[config.mk]
export PLATFORM = ihp-sg13g2
export DESIGN_NAME = mux_rr_flat
export DESIGN_NICKNAME = d
export VERILOG_FILES = /design/src/rtl/mux_rr_if.sv /design/src/rtl/mux_rr.sv /design/src/flat_wrapper.sv
export SDC_FILE = /design/constraint.sdc
export NUM_CORES = 1
export LEC_CHECK = 0
export BUFFER_PORTS_ARGS = -buffer_cell sg13g2_buf_2
export CORE_AREA = 24 24 229 232
export CTS_CLUSTER_DIAMETER = 60
export DETAILED_ROUTE_END_ITERATION = 10
export DIE_AREA = 0 0 253 256
export HOLD_SLACK_MARGIN = 0.08
export PLACE_DENSITY = 0.54
export SLEW_MARGIN = 20
export SYNTH_ARGS = -nofsm -noshare
export SYNTH_HDL_FRONTEND = slang
export SYNTH_SLANG_ARGS = --single-unit
[constraint.sdc]
create_clock -name clk -period 2.3 [get_ports clk]
set_input_delay 0.345 -clock clk [delete_from_list [all_inputs] [get_ports clk]]
set_output_delay 0.345 -clock clk [all_outputs]
set_load 0.03 [all_outputs]
[src/rtl/mux_rr_if.sv]
// rtl/mux_rr_if.sv - channel request and output handshake bundle for mux_rr
interface mux_rr_if #(
  parameter int WIDTH = 16,
  parameter int N     = 14,
  parameter int SEL_W = 4
);
  logic [N*WIDTH-1:0] in_bus;
  logic [N-1:0]       in_valid;
  logic [N-1:0]       in_ready;
  logic               mode;
  logic [SEL_W-1:0]   sel;
  logic [WIDTH-1:0]   out_data;
  logic               out_valid;
  logic               out_ready;
  logic [SEL_W-1:0]   out_ch;

  modport master (
    output in_bus, in_valid, mode, sel, out_ready,
    input  in_ready, out_data, out_valid, out_ch
  );

  modport slave (
    input  in_bus, in_valid, mode, sel, out_ready,
    output in_ready, out_data, out_valid, out_ch
  );
endinterface

[src/rtl/mux_rr.sv]
// rtl/mux_rr.sv - N-channel registered selector with direct and round-robin modes
module mux_rr #(
  parameter int WIDTH = 16,
  parameter int N     = 14,
  parameter int SEL_W = 4
) (
  input  logic     clk,
  input  logic     rst,
  mux_rr_if.slave  bus
);
  logic [SEL_W-1:0] last;
  logic [SEL_W-1:0] cand;
  logic             have_cand;
  logic             load_en;
  logic             capture;
  logic [N-1:0]     ready;
  int               idx;

  assign load_en = !bus.out_valid || bus.out_ready;
  // Reset gating keeps in_ready low while the register is being cleared.
  assign capture = !rst && load_en && have_cand;

  always_comb begin
    have_cand = 1'b0;
    cand      = '0;
    idx       = 0;
    if (!bus.mode) begin
      for (int k = 0; k < N; k++) begin
        if (int'(bus.sel) == k && bus.in_valid[k]) begin
          have_cand = 1'b1;
          cand      = SEL_W'(k);
        end
      end
    end else begin
      // Walk offsets farthest-first so the nearest requester after last wins.
      for (int off = N; off >= 1; off--) begin
        idx = (int'(last) + off) % N;
        if (bus.in_valid[idx]) begin
          have_cand = 1'b1;
          cand      = SEL_W'(idx);
        end
      end
    end
  end

  always_comb begin
    ready = '0;
    for (int k = 0; k < N; k++) begin
      ready[k] = capture && (int'(cand) == k);
    end
  end

  assign bus.in_ready = ready;

  always_ff @(posedge clk) begin
    if (rst) begin
      bus.out_data  <= '0;
      bus.out_valid <= 1'b0;
      bus.out_ch    <= '0;
      last          <= SEL_W'(N - 1);
    end else if (capture) begin
      bus.out_data  <= bus.in_bus[int'(cand)*WIDTH +: WIDTH];
      bus.out_valid <= 1'b1;
      bus.out_ch    <= cand;
      last          <= cand;
    end else if (bus.out_ready) begin
      bus.out_valid <= 1'b0;
    end
  end
endmodule
[src/flat_wrapper.sv]
// flat-port wrapper written by rule: the top's interface ports become plain ports
module mux_rr_flat 
#(
  parameter int WIDTH = 16,
  parameter int N     = 14,
  parameter int SEL_W = 4
)
  (clk, rst, bus_in_bus, bus_in_valid, bus_mode, bus_sel, bus_out_ready, bus_in_ready, bus_out_data, bus_out_valid, bus_out_ch);
  mux_rr_if #(.WIDTH(WIDTH), .N(N), .SEL_W(SEL_W)) bus_i ();
  input  logic clk;
  input  logic rst;
  input wire logic [$bits(bus_i.in_bus)-1:0] bus_in_bus;
  input wire logic [$bits(bus_i.in_valid)-1:0] bus_in_valid;
  input wire logic [$bits(bus_i.mode)-1:0] bus_mode;
  input wire logic [$bits(bus_i.sel)-1:0] bus_sel;
  input wire logic [$bits(bus_i.out_ready)-1:0] bus_out_ready;
  output wire logic [$bits(bus_i.in_ready)-1:0] bus_in_ready;
  output wire logic [$bits(bus_i.out_data)-1:0] bus_out_data;
  output wire logic [$bits(bus_i.out_valid)-1:0] bus_out_valid;
  output wire logic [$bits(bus_i.out_ch)-1:0] bus_out_ch;
  assign bus_i.in_bus = bus_in_bus;
  assign bus_i.in_valid = bus_in_valid;
  assign bus_i.mode = bus_mode;
  assign bus_i.sel = bus_sel;
  assign bus_i.out_ready = bus_out_ready;
  assign bus_in_ready = bus_i.in_ready;
  assign bus_out_data = bus_i.out_data;
  assign bus_out_valid = bus_i.out_valid;
  assign bus_out_ch = bus_i.out_ch;
  mux_rr #(.WIDTH(WIDTH), .N(N), .SEL_W(SEL_W)) u_core (.clk(clk), .rst(rst), .bus(bus_i));
endmodule
Word level (Yosys, flattened, before mapping)
Cells that the tools add are included.
- add/sub/neg operators: 14
- divide/modulo/power cells: 14
- $lt $le $gt $ge: 14
- equality and inequality tests: 26
- shift operators: 1
- muxes and demuxes: 101
- reductions and logical operators: 36
- operator list (operator ; count):
    32-bit by 6-bit less-than comparator with 1-bit output, second input constant ; 14
    32-bit by 5-bit remainder unit with 32-bit output, second input constant ; 14
    224-bit by 9-bit variable part select with 16-bit output ; 1
    4-bit two-way mux ; 21
    4-bit == test, second input constant ; 16
    1-bit two-way mux ; 60
    1-bit binary-select mux with 4-bit select ; 14
    4-bit by 4-bit adder with 5-bit output, second input constant ; 7
    4-bit by 3-bit == test with 1-bit output, second input constant ; 8
    1-bit logical AND ; 30
    4-bit by 3-bit adder with 5-bit output, second input constant ; 4
    3-bit two-way mux ; 4
    4-bit by 2-bit adder with 5-bit output, second input constant ; 2
    4-bit by 2-bit == test with 1-bit output, second input constant ; 2
    4-bit logical NOT ; 2
    4-bit by 1-bit adder with 5-bit output, second input constant ; 1
    2-bit two-way mux ; 2
    1-bit logical NOT ; 2
    2-bit nonzero test ; 1
    1-bit logical OR ; 1
- register bits after elaboration: 25
- bits of input ports: 246
- output and inout port bits: 35
- word-level logic and storage cells: 210

Depth between registers and ports, before layout
Gate-level depths: netlist of the first run.
- word-level depth: 22
- mapped depth: 20
- depth with buffers taken out: 12

Least setup slack after synthesis of the first run
OpenSTA, ideal clock, no wires.
- kind: in2out
- start point: input bus_in_valid[0]
- end point: output bus_in_ready[13]
- arrival: 2.320 ns
- data required time: 1.955 ns
- path slack: -0.365 ns
- stages: 14
- buffers on the path: 4
- cell sequence: buf_1 -> nand2_1 -> mux4_1 -> nand4_1 -> a221oi_1 -> nand3_1 -> a21o_1 -> a221oi_1 -> or4_1 -> buf_8 -> buf_16 -> buf_2 -> nand2_1 -> nor3_1
- word-level cells in the longest chain between the ends: 20
- elaborated cells on any way between the ends: 90
- those cells by class: eq/ne: 1; mux: 86; reduce/logical: 3
- ends and longest elaborated chain (item ; line ; RTL):
    start, declared ; flat_wrapper.sv:13 ; input wire logic [$bits(bus_i.in_valid)-1:0] bus_in_valid;
    1-bit binary-select mux with 4-bit select ; mux_rr.sv:38 ; if (bus.in_valid[idx]) begin
    1-bit two-way mux (implied by the code) (2 in a row) ; mux_rr.sv:38 ;
    4-bit two-way mux / 1-bit two-way mux (equally long branches) (14 in a row) ; mux_rr.sv:38 ;
    4-bit two-way mux / 1-bit two-way mux (equally long branches) ; mux_rr.sv:27 ; if (!bus.mode) begin
    4-bit by 3-bit == test with 1-bit output / 1-bit logical AND (equally long branches) ; mux_rr.sv:49, mux_rr.sv:21 ;
    1-bit logical AND (*) ; mux_rr.sv:49 ; ready[k] = capture && (int'(cand) == k);
    end, declared ; flat_wrapper.sv:17 ; output wire logic [$bits(bus_i.in_ready)-1:0] bus_in_ready;
Every way passes the cells marked *; elsewhere a longest branch is shown, timed or not. The select of a mux whose other input is x is not followed.

Final worst setup path of the first run
- start point: register u_core.last[0]
- end point: register u_core.bus.out_data[13] (netlist name)
- word-level cells in the longest chain between the ends: 21
- elaborated cells on any way between the ends: 102
- those cells by class: add/sub: 14; div: 14; shift: 1; mux: 72; reduce/logical: 1
- ends and longest elaborated chain (item ; line ; RTL):
    start, declared ; mux_rr.sv:11 ; logic [SEL_W-1:0] last;
    start signal, assigned ; mux_rr.sv:60 ; last <= SEL_W'(N - 1);
    start signal, assigned ; mux_rr.sv:65 ; last <= cand;
    4-bit by 4-bit adder with 5-bit output ; mux_rr.sv:37 ; idx = (int'(last) + off) % N;
    32-bit by 5-bit remainder unit with 32-bit output ; mux_rr.sv:37 ;
    1-bit binary-select mux with 4-bit select ; mux_rr.sv:38 ;
    1-bit two-way mux (implied by the code) (2 in a row) ; mux_rr.sv:38 ;
    4-bit two-way mux / 1-bit two-way mux (equally long branches) (14 in a row) ; mux_rr.sv:38 ;
    4-bit two-way mux / 1-bit two-way mux (equally long branches) ; mux_rr.sv:27 ;
    224-bit by 9-bit variable part select with 16-bit output / 1-bit logical AND (equally long branches) ; mux_rr.sv:62, mux_rr.sv:21 ;
Several ways; a longest one is shown, not always the timed one. The select of a mux whose other input is x is not followed.
A chain may end at the register's enable or synchronous reset.

==> key figures, run 1 <==
Routing
  • Drt wl/cell: 33.3 um
  • Routed vias: 13285
  • DR pass1 iterations: 5
  • Routed Antenna Nets: 0
  • Final wirelength: 67100 um
  • DRC: 0
  • Metal2 wire length: roughly 29000 um
  • Metal3 wire length: 31400 um
  • Metal4 wire length: 5790 um
  • Drt first-iter violations: 1240
  • DR vias/cell: 6.59

Synthesis
  • Synth top area share: 12.0%
  • #FFs+latches synth: 24
  • Top post-synthesis cells by area: a221oi_1, o21ai_1, nand3_1
  • Mapped Cells: around 1200
  • Sequential cell area fraction in the yosys report: 8.12%
  • Most common cell in the netlist: o21ai_1
  • Mapped Avg Cell Area: 12.0 um^2
  • Most frequent cells after synthesis: o21ai_1, nand3_1, a221oi_1
  • Mapped cell area: 0.0145 mm^2
  • Primary FF master, synth: dfrbpq_1
  • Distinct cells, synth: 41
  • Yosys warning total: 1
  • Leading area contributor after synthesis: a221oi_1

Worst hold path
  • Hold path cells: 2
  • Hold endpoint: u_core.bus.out_data[11]
  • HP Class: flip-flop to flip-flop
  • Hold path startpoint: u_core.bus.out_data[11]

STA
  • Slew Viols, Final: 0
  • Clk_skew: 0.00319 ns
  • Tcrit/Tclk final: 130%
  • Unrepaired setup endpoints after global routing: yes
  • Fin crit period: 2.99 ns
  • Final setup fails: 38
  • Max Fclk: between 300 and 400 MHz
  • Final hold violation count: 0
  • Slew HR: a little under nine tenths
  • Max-fanout violation count: 0
  • Final setup margin: -0.692 ns
  • Slew @ Worst Pin: ~0.37 ns

Critical path
  • CP arrival: 3.01 ns
  • Critical path required time: 2.31 ns
  • Reg-to-Reg Start: u_core.last[0]
  • RR Endpoint: u_core.bus.out_data[13]
  • Setup crit end kind: flip-flop
  • Crit start category: flip-flop
  • Critical path class: flip-flop to flip-flop
  • CP max FO: 8
  • Flop2flop setup slack: -0.69 ns
  • R2R cell count: 21

Placed design
  • Detailed placement HPWL: 56100 um
  • IO buf count: 280
  • RePlAce Congestion: 0.636

Cells and area
  • Final core utilization: about 56%
  • Nets@finish: around 2300
  • Antenna diodes: 0
  • Share of layout cells above drive strength 1: approximately a third
  • Area grow syn2layout: 61.6%

Floorplanning
  • Die footprint: approximately 0.065 mm^2
  • Number of top-level pins: between 200 and 300
  • Die W: roughly 250 um
  • Die H: approximately 260 um
  • Tapcells: 0
  • Initial Utilization: between 30 and 40%
  • CORE AREA: 0.0418 mm^2
  • Std cell rows: 54

GRT
  • Most Crowded Layer GR: Metal2
  • Largest net degree at the start of global routing: 9
  • Gr ovfl total: 0
  • Metal2 usage: between 20% and 30%
  • Total track usage: 12.8%
  • First-pass GRT wire length: between 90000 and 100000 um
  • Antenna violations before repair: 0
  • GR Util Metal4: 0.545%
  • GR Util Metal3: 22.0%
  • Vias in the first global route: 12848

Power and ir drop
  • PD cells: 403 mW/mm^2
  • Leakage power: approximately 1300 nW
  • Worst vdd ir: 9.63 mV
  • Power after layout: 9.44 mW

Status
  • Status: complete, but fails checks
  • Failing checks: negative setup slack

CTS
  • TritonCTS Sinks: 24
  • Clock slew at reported path FFs: 0.03 ns
  • TritonCTS clock tree: built
  • Clock buffer count from CTS: 5
  • Clk Latency, worst-skew pair: approximately 0.15 ns
  • CTS H-tree depth: 2
  • Clock Root Buffer: buf_8
  • Maximum buffer depth of the clock tree: 2
  • # hold bufs at CTS: 0

Run
  • Max_cap viols: 0
## registers in the layout, indices dropped and copies added, names as in the netlist
name	cells
u_core.bus.out_data	16
u_core.last	4
u_core.bus.out_ch	3
u_core.bus.out_valid	1
## worst max path at each step
stage                    start                 endpoint  slack [ns]  depth (start not counted)
2_1_floorplan  bus_in_valid[5]         bus_in_ready[11]       -0.10                         15
3_3_place_gp    u_core.last[0]  u_core.bus.out_data[13]       -0.69                         18
3_5_place_dp    u_core.last[0]   u_core.bus.out_data[9]       -0.91                         20
4_1_cts         u_core.last[0]          bus_in_ready[6]       -0.65                         18
5_1_grt         u_core.last[3]         bus_in_ready[10]       -0.81                         17
6_report        u_core.last[0]  u_core.bus.out_data[13]       -0.69                         21
## layout by cell type (no fill, tap or decap), types with 6 or more instances in the layout
cell and instances:
nand2b_1 38, o21ai_1 184, a21oi_1 50, inv_1 14, nor2b_2 7, and2_1 22, nand2_2 21, or2_1 16
or4_1 6, tiehi 24, nor2_1 36, buf_4 33, buf_1 404, nor2_2 15, nor4_2 31, dfrbpq_1 21
nor3_2 14, buf_8 126, a22oi_1 48, nand2_1 38, and4_1 6, nor2b_1 21, a21o_1 30, mux2_1 30
a221oi_1 120, nor3_1 7, nor4_1 16, and3_1 7, nand3_1 148, buf_16 21, nand3b_1 8, buf_2 380
mux4_1 8, a21oi_2 19, nand4_1 10
## critical path: stages (launching register included)
cell and delay, ns:
dfrbpq_2 0.20, buf_8 0.09, buf_16 0.08, buf_8 0.07, and2_2 0.10, buf_1 0.08, a22oi_1 0.14, nand3b_1 0.12
o21ai_1 0.22, o21ai_1 0.16, buf_1 0.10, a21o_1 0.11, a221oi_1 0.22, or4_1 0.20, buf_8 0.10, buf_8 0.07
buf_16 0.08, buf_16 0.07, nand3_1 0.10, a221oi_1 0.28, nor4_2 0.14, a22oi_1 0.11
## power breakdown
| group | switching [mW] | internal (mW) |
|---|---|---|
| Combinational | 4.26 | 4.12 |
| Clock | 0.109 | 0.175 |
| Sequential | 0.0532 | 0.722 |
## stage by stage
step                      area, um^2  hold WS (ns)  TNS (ns)  cells  setup WS [ns]
after floorplan                15200         0.367     -1.13   1229         -0.105
after global placement         20500         0.289    -20.01   1908         -0.694
after detailed placement       20600         0.289    -28.10   1910         -0.912
after CTS                      22200         0.299    -17.32   1977         -0.654
after global routing           23400         0.306    -24.55   2015         -0.806
final                          23400         0.301    -20.00   2015         -0.692
## timing repair
item                       CTS  global route
setup buffers               63            53
setup endpoints to repair   38            38
pin swaps                   94           125
gates resized for setup    153           115
## area by class of cell
cell class | instances | area, um^2
tie | 24 | 174
fill | 2497 | 18400
sequential | 24 | 1180
multi-input combinational | 985 | 11200
clock buffer | 8 | 140
timing repair buffer | 956 | 10600
inverter | 18 | 109
## kinds of logic after synthesis
| family | Yosys count | synth area share [%] |
|---|---|---|
| and+or+nand+nor | 481 | 31.8 |
| AOI/OAI and AO/OA | 454 | 34.5 |
| buffers and inverters | 196 | 18.4 |
| muxes | 43 | 6.49 |
| DFF | 24 | 8.12 |
| xor gates and xnor gates | 7 | 0.701 |
| other | 1 | 0.0501 |
## per-layer routing
metal	up-vias	part of all wire [%]
Metal5	-	0.78
Metal4	52	8.6
Metal3	878	47
Metal2	6132	44
Metal1	6223	-
(Power assumes the default switching activity.)
==> run 2, diff against run 1 <==
- ABC_AREA: default -> 1
- CORE_AREA: 24 24 229 232 -> 24 24 212 215
- DIE_AREA: 0 0 253 256 -> 0 0 236 239
- PLACE_DENSITY: 0.54 -> 0.55
==> run 2 against run 1 <==
  * The run still ends with negative setup slack unresolved
  * Combinational power is 12% higher
  * Via count is 20% lower
  * Non-clock buffer count is 216 lower
  * Wire length is 27% lower
  * Hold slack worse by 0.0020 ns
  * Clock power is 4% higher
  * Count of clock-buffer cells in the layout stayed put
  * Cell count is 6.6% lower
  * Sequential power is 4.8% higher
  * Power is 11% higher
  * Critical endpoint is now bus_in_ready[9]
  * Sequential share of layout area is 1.2 points higher
  * Final area is 20% lower
==> key figures, run 2 <==
CTS
  • Clk Latency, worst-skew pair: 0.15 ns (about the same)
  • CTS H-tree depth: 2 (unchanged)
  • Maximum buffer depth of the clock tree: 2 (unchanged)
  • Clock slew at reported path FFs: 0.03 ns (about the same)
  • TritonCTS Sinks: 24 (unchanged)
  • Clock Root Buffer: buf_8
  • Clock buffer count from CTS: 5 (unchanged)
  • # hold bufs at CTS: 0 (unchanged)
  • TritonCTS clock tree: built

Critical path
  • Cell family with most CP delay: simple AND/OR/NAND/NOR gates
  • R2R cell count: 31 (+48%)
  • Most used cell, CP: nand2_2
  • Setup crit end kind: output pin
  • Critical path class: flip-flop to output pin
  • CP bufs+invs: 8 (-1)
  • CP arrival: 2.65 ns (-0.36 ns)
  • Crit start category: flip-flop
  • Crit path largest cell delay: 0.25 ns (-0.03 ns)
  • Slowest CP cell: dfrbpq_2
  • Critical path required time: 1.96 ns (-0.35 ns)
  • CP max FO: 8 (unchanged)
  • Crit. path cell count: 29 (+38%)

Placed design
  • DP Area: 0.0170 mm^2 (-17%)
  • Detailed placement HPWL: 42500 um (-24%)
  • Placed cells: 1826 (-4.4%)
  • RePlAce Congestion: 0.625 (-1.7%)
  • IO buf count: 280 (unchanged)

Cells and area
  • Fin cells: 1882 (-6.6%)
  • Area grow syn2layout: 54.9%
  • Commonest cells after routing, fill and taps aside: buf_2, buf_1, nand2_1
  • Largest Register: u_core.bus.out_data
  • Max reg flops: 16 (unchanged)
  • Biggest regs: u_core.bus.out_data: 16 flops, u_core.last: 4 flops, u_core.bus.out_ch: 3 flops
  • Nets@finish: 2127 (-5.9%)
  • Antenna diodes: 0 (unchanged)
  • Share of layout cells above drive strength 1: 35.1% (+0.83 points)
  • Commonest non-fill, non-tap cell in the layout: buf_2
  • Final Cell Area: 0.0188 mm^2 (-20%)

Routing
  • Final wirelength: 49200 um (-27%)
  • Drt wl/cell: 26.1 um (-22%)
  • Routed Antenna Nets: 0 (unchanged)
  • Routed vias: 10666 (-20%)
  • Drt first-iter violations: 657 (-47%)
  • DR vias/cell: 5.67 (-14%)
  • DRC: 0 (unchanged)
  • DR pass1 iterations: 5 (unchanged)

GRT
  • Vias in the first global route: 10494 (-18%)
  • Largest net degree at the start of global routing: 9 (unchanged)
  • Most Crowded Layer GR: Metal2
  • Total track usage: 11.1% (-1.7 points)
  • First-pass GRT wire length: 72300 um (-23%)
  • Antenna violations before repair: 0 (unchanged)
  • Metal2 usage: 27.2% (-2.1 points)
  • Gr ovfl total: 0 (unchanged)
  • GR Util Metal3: 18.0% (-4.0 points)
  • GR Util Metal4: 0.0760% (-0.47 points)

Synthesis
  • XOR/XNOR Fraction of Synth Area: 0.120% (-0.58 points)
  • Post-synthesis compound-gate area fraction: 14.4% (-20 points)
  • Leading area contributor after synthesis: nand2_1
  • Distinct cells, synth: 34 (-17%)
  • Most frequent cells after synthesis: nand2_1, nor2_1, nand4_1
  • Simple-Gate Fraction of Synth Area: 58.0% (+26 points)
  • Mapped Cells: 1208 (+0.17%)
  • Mapped cell area: 0.0121 mm^2 (-16%)
  • Mux cell area share after synthesis: 0% (-6.5 points)
  • Top post-synthesis cells by area: nand2_1, nand4_1, dfrbpq_1
  • Primary FF master, synth: dfrbpq_1
  • #FFs+latches synth: 24 (unchanged)
  • Sequential cell area fraction in the yosys report: 9.70% (+1.6 points)
  • Largest family of logic cells by synthesized area: simple AND/OR/NAND/NOR gates
  • Synth top area share: 15.6% (+3.5 points)
  • Most common cell in the netlist: nand2_1
  • Yosys warning total: 1 (unchanged)
  • Mapped Avg Cell Area: 10.0 um^2 (-16%)

Floorplanning
  • CORE AREA: 0.0348 mm^2 (-17%)
  • Initial Utilization: 34.9% (+0.24 points)
  • Number of top-level pins: 281 (unchanged)
  • Die footprint: 0.0564 mm^2 (-13%)
  • Std cell rows: 49 (-9.3%)
  • Tapcells: 0 (unchanged)
  • Die W: 236 um (-6.7%)
  • Die H: 239 um (-6.6%)

STA
  • Final hold violation count: 0 (unchanged)
  • Final setup fails: 38 (unchanged)
  • Tcrit/Tclk final: 130% (+0.18 points)
  • Sum Neg Setup Slack: -19.40 ns (+0.601 ns)
  • Fin crit period: 3.00 ns (+0.00415 ns)
  • Unrepaired setup endpoints after global routing: yes
  • Final setup margin: -0.696 ns (-0.00415 ns)
  • Slew HR: 86.3% (+0.87 points)
  • Slew @ Worst Pin: 0.344 ns (-0.0219 ns)
  • Max Fclk: 334 MHz (-0.14%)
  • Slew Viols, Final: 0 (unchanged)
  • Clk_skew: 0.00558 ns (+0.00240 ns)
  • Max-fanout violation count: 0 (unchanged)

Worst hold path
  • Hold path cells: 2 (unchanged)
  • HP Class: flip-flop to flip-flop

Power and ir drop
  • Worst vdd ir: 31.2 mV (+220%)
  • Power after layout: 10.5 mW (+11%)
  • PD cells: 558 mW/mm^2 (+38%)
  • Leakage power: 1110 nW (-17%)

Status
  • Failing checks: negative setup slack
  • Status: complete, but fails checks

Run
  • Max_cap viols: 0 (unchanged)
-- run 2: cell types whose count changed after synthesis, sizes merged, moves of 44 or more --
cell,change
nand2,+255
nor2,+129
nand4,+125
o21ai,-123
a221oi,-119
buf,-82
inv,+78
nor4,-45
a22oi,-44
-- run 2: logic make-up (layout without fill, tap and decap cells) --
family,count (synthesis),after routing
AO/OA/AOI/OAI,181,181
buffers and inverters,193,844
other,1,24
XOR/XNOR,1,1
AND/OR/NAND/NOR,808,808
flip-flops,24,24
-- run 2: area by class of cell --
| type | instances | area, um^2 |
|---|---|---|
| fill | 2224 | 16000 |
| multi-input combinational | 990 | 9210 |
| timing repair buffer | 740 | 7460 |
| sequential | 24 | 1180 |
| inverter | 96 | 604 |
| tie | 24 | 174 |
| clock buffer | 8 | 140 |
-- run 2: stage by stage --
stage | util (%) | hold WS [ns] | setup WS, ns
after floorplan | - | 0.377 | -0.433
after global placement | 49.0 | 0.301 | -0.614
after detailed placement | 49.0 | 0.297 | -0.891
after CTS | 51.8 | 0.304 | -0.663
after global routing | 54.0 | 0.317 | -0.899
final | 54.0 | 0.299 | -0.696
-- run 2: where the power goes --
group,switching (mW),internal (mW)
combinational,5.07,4.30
clock,0.120,0.176
sequential,0.0681,0.744
total,5.25,5.22
-- run 2: metal layers --
layer	vias to the layer above	routed length, um
Metal1	5418	-
Metal2	4870	25000
Metal3	374	21900
Metal4	4	2230
Metal5	-	3
-- run 2: worst min-delay path: stages (launching register included) --
cell and delay, ns:
dfrbpq_1 0.18, nand2_1 0.04, a21oi_1 0.05
-- run 2: what timing repair did --
item / 4_1_cts / 5_1_grt
endpoints found under the setup margin: 38 / 38
setup buffers: 30 / 21
gates resized for setup: 115 / 97
pin swaps: 40 / 50
-- run 2: path summary, 6_finish.rpt --
path                             start                 endpoint  slack (ns)
hold / removal    u_core.bus.out_ch[3]     u_core.bus.out_ch[3]        0.30
setup / recovery        u_core.last[0]          bus_in_ready[9]       -0.70
hold reg to reg   u_core.bus.out_ch[3]     u_core.bus.out_ch[3]        0.30
setup reg to reg        u_core.last[0]  u_core.bus.out_data[12]       -0.62
==> run 3, diff against run 2 <==
- PLACE_DENSITY: 0.55 -> default
==> run 3 against run 2 <==
  * The run still ends with negative setup slack unresolved
  * Clock power down 3%
  * Die area unchanged
  * Maximum frequency up 1.9%
  * Sequential power down 0.5%
  * Global-route usage up 0.25 points
  * Combinational power up 9%
  * Core utilization up 2.0 points
  * Via count up 4.3%
  * Clock skew down 0.0028 ns
  * Power up 7.8%
  * Register-to-register slack better by 0.04 ns
  * Critical path depth up 3
  * Critical path type unchanged
==> key figures, run 3 (same netlist as run 2, synthesis figures left out) <==
Power and ir drop
  • Sw Pwr: 5.59 mW (+6.4%)
  • Logic gate share of total power: 90.3% (+0.9 points)
  • PD cells: 580 mW/mm^2 (+3.9%)
  • Clock power frac: 2.5% (-0.3 points)
  • Worst vdd ir: 11.6 mV (-63%)
  • Sequential share of power: 7.2% (-0.5 points)
  • Int Pwr: 5.71 mW (+9.3%)
  • Leakage power: 1090 nW (-1.4%)
  • Sw Share: 49.5% (-0.69 points)
  • Power after layout: 11.3 mW (+7.8%)

Cells and area
  • Largest Register: u_core.bus.out_data
  • Final Cell Area: 0.0195 mm^2 (+3.7%)
  • Area grow syn2layout: 60.7%
  • Antenna diodes: 0 (unchanged)
  • Max reg flops: 16 (unchanged)
  • Commonest non-fill, non-tap cell in the layout: buf_2
  • Nets@finish: 2154 (+1.3%)
  • Biggest regs: u_core.bus.out_data: 16 flops, u_core.last: 4 flops, u_core.bus.out_ch: 3 flops
  • Fin cells: 1909 (+1.4%)
  • Share of layout cells above drive strength 1: 38.4% (+3.3 points)
  • Commonest cells after routing, fill and taps aside: buf_2, buf_1, nand2_1

Routing
  • Routed vias: 11127 (+4.3%)
  • DR pass1 iterations: 5 (unchanged)
  • Final wirelength: 51100 um (+3.9%)
  • DRC: 0 (unchanged)
  • Routed Antenna Nets: 0 (unchanged)
  • DR vias/cell: 5.83 (+2.8%)
  • Drt wl/cell: 26.8 um (+2.4%)
  • Drt first-iter violations: 895 (+36%)

STA
  • Max Fclk: 340 MHz (+1.9%)
  • Clk_skew: 0.00276 ns (-0.00282 ns)
  • Slew @ Worst Pin: 0.307 ns (-0.0372 ns)
  • Fin crit period: 2.94 ns (-0.0568 ns)
  • Final setup fails: 38 (unchanged)
  • Final setup margin: -0.640 ns (+0.0568 ns)
  • Hold slack: 0.303 ns (+0.00331 ns)
  • Unrepaired setup endpoints after global routing: yes
  • Max-fanout violation count: 0 (unchanged)
  • Tcrit/Tclk final: 128% (-2.5 points)
  • Final hold violation count: 0 (unchanged)
  • Slew HR: 87.8% (+1.5 points)
  • Slew Viols, Final: 0 (unchanged)

CTS
  • TritonCTS Sinks: 24 (unchanged)
  • Clock buffer count from CTS: 5 (unchanged)
  • CTS H-tree depth: 2 (unchanged)
  • Clock slew at reported path FFs: 0.03 ns (about the same)
  • Clock Root Buffer: buf_8
  • Clk Latency, worst-skew pair: 0.15 ns (about the same)
  • Maximum buffer depth of the clock tree: 2 (unchanged)
  • TritonCTS clock tree: built

Critical path
  • Crit start category: flip-flop
  • Worst Setup SP: u_core.last[0]
  • Crit path largest cell delay: 0.23 ns (-0.02 ns)
  • Critical path class: flip-flop to output pin
  • CP bufs+invs: 6 (-2)
  • Setup crit end kind: output pin
  • Reg-to-Reg Start: u_core.last[0]
  • CP max FO: 5 (-3)
  • Most used cell, CP: nand2_2
  • Slowest CP cell: dfrbpq_2
  • Cell family with most CP delay: simple AND/OR/NAND/NOR gates
  • CP arrival: 2.59 ns (-0.06 ns)
  • Critical path required time: 1.96 ns (about the same)

GRT
  • Largest net degree at the start of global routing: 9 (unchanged)
  • Antenna violations before repair: 0 (unchanged)
  • Vias in the first global route: 10715 (+2.1%)
  • Gr ovfl total: 0 (unchanged)
  • Total track usage: 11.4% (+0.25 points)
  • First-pass GRT wire length: 73300 um (+1.4%)

Placed design
  • IO buf count: 280 (unchanged)
  • Placed cells: 1821 (-0.27%)
  • Worst slack, placed: -0.507 ns (+0.383 ns)
  • Detailed placement HPWL: 42600 um (+0.31%)
  • RePlAce Congestion: 0.623 (-0.27%)
  • DP Area: 0.0171 mm^2 (+0.17%)

Floorplanning
  • CORE AREA: 0.0348 mm^2 (unchanged)
  • Die H: 239 um (unchanged)
  • Die footprint: 0.0564 mm^2 (unchanged)
  • Initial Utilization: 34.9% (unchanged)
  • Tapcells: 0 (unchanged)
  • Number of top-level pins: 281 (unchanged)
  • Die W: 236 um (unchanged)
  • Std cell rows: 49 (unchanged)

Run
  • Max_cap viols: 0 (unchanged)

Worst hold path
  • Hold path startpoint: u_core.bus.out_data[14]
  • HP Class: flip-flop to flip-flop

Status
  • Status: complete, but fails checks
  • Failing checks: negative setup slack
==> run 3: changes by cell type in the layout (fill, tap and decap cells not counted), sizes merged <==
cell,delta
buf,+27
==> run 3: through the flow <==
step	setup TNS, ns	utilization, %
2_1_floorplan	-7.26	-
3_3_place_gp	-13.92	49.1
3_5_place_dp	-15.22	49.1
4_1_cts	-14.31	52.7
5_1_grt	-27.18	56.0
6_report	-19.02	56.0
==> run 3: worst paths after layout <==
| kind | to | slack, ns | cells past startpoint |
|---|---|---|---|
| min reg2reg | u_core.bus.out_data[14] | 0.30 | 2 |
| min | u_core.bus.out_data[14] | 0.30 | 2 |
| max | bus_in_ready[2] | -0.64 | 32 |
| max reg2reg | u_core.bus.out_data[14] | -0.58 | 38 |
==> run 3: worst min-delay path: stages, from the launching register on <==
cell and delay (ns):
dfrbpq_1 0.18, a21oi_1 0.07, a21oi_1 0.03
==> run 3: layout make-up <==
type	count	area (um^2)
fill	2110	15300
multi-input combinational	990	9390
timing repair buffer	767	7990
sequential	24	1180
inverter	96	606
tie	24	174
clock buffer	8	140
==> run 3: what timing repair did <==
| item | CTS | global route |
|---|---|---|
| setup endpoints to repair | 38 | 38 |
| pin swaps | 53 | 90 |
| hold buffers | 0 | 0 |
| gates resized for setup | 129 | 166 |
| setup buffers | 61 | 26 |
==> run 3: power by group through the flow <==
| stage | registers, mW | logic [mW] | clock network, mW |
|---|---|---|---|
| final | 0.808 | 10.2 | 0.287 |
| after global routing | 0.820 | 10.9 | 0.303 |
| after CTS | 0.811 | 8.65 | 0.291 |
| after detailed placement | 0.811 | 8.00 | 0 |
| after global placement | 0.807 | 7.88 | 0 |
| after floorplan | 0.892 | 5.48 | 0 |
==> run 3: layer usage <==
layer | global-route usage (%) | vias up | wire, um
Metal3 | 18.7 | 602 | 23200
Metal2 | 26.8 | 5039 | 23700
Metal1 | - | 5478 | -
Metal4 | 0.851 | 8 | 4170
Metal5 | 0 | - | 70
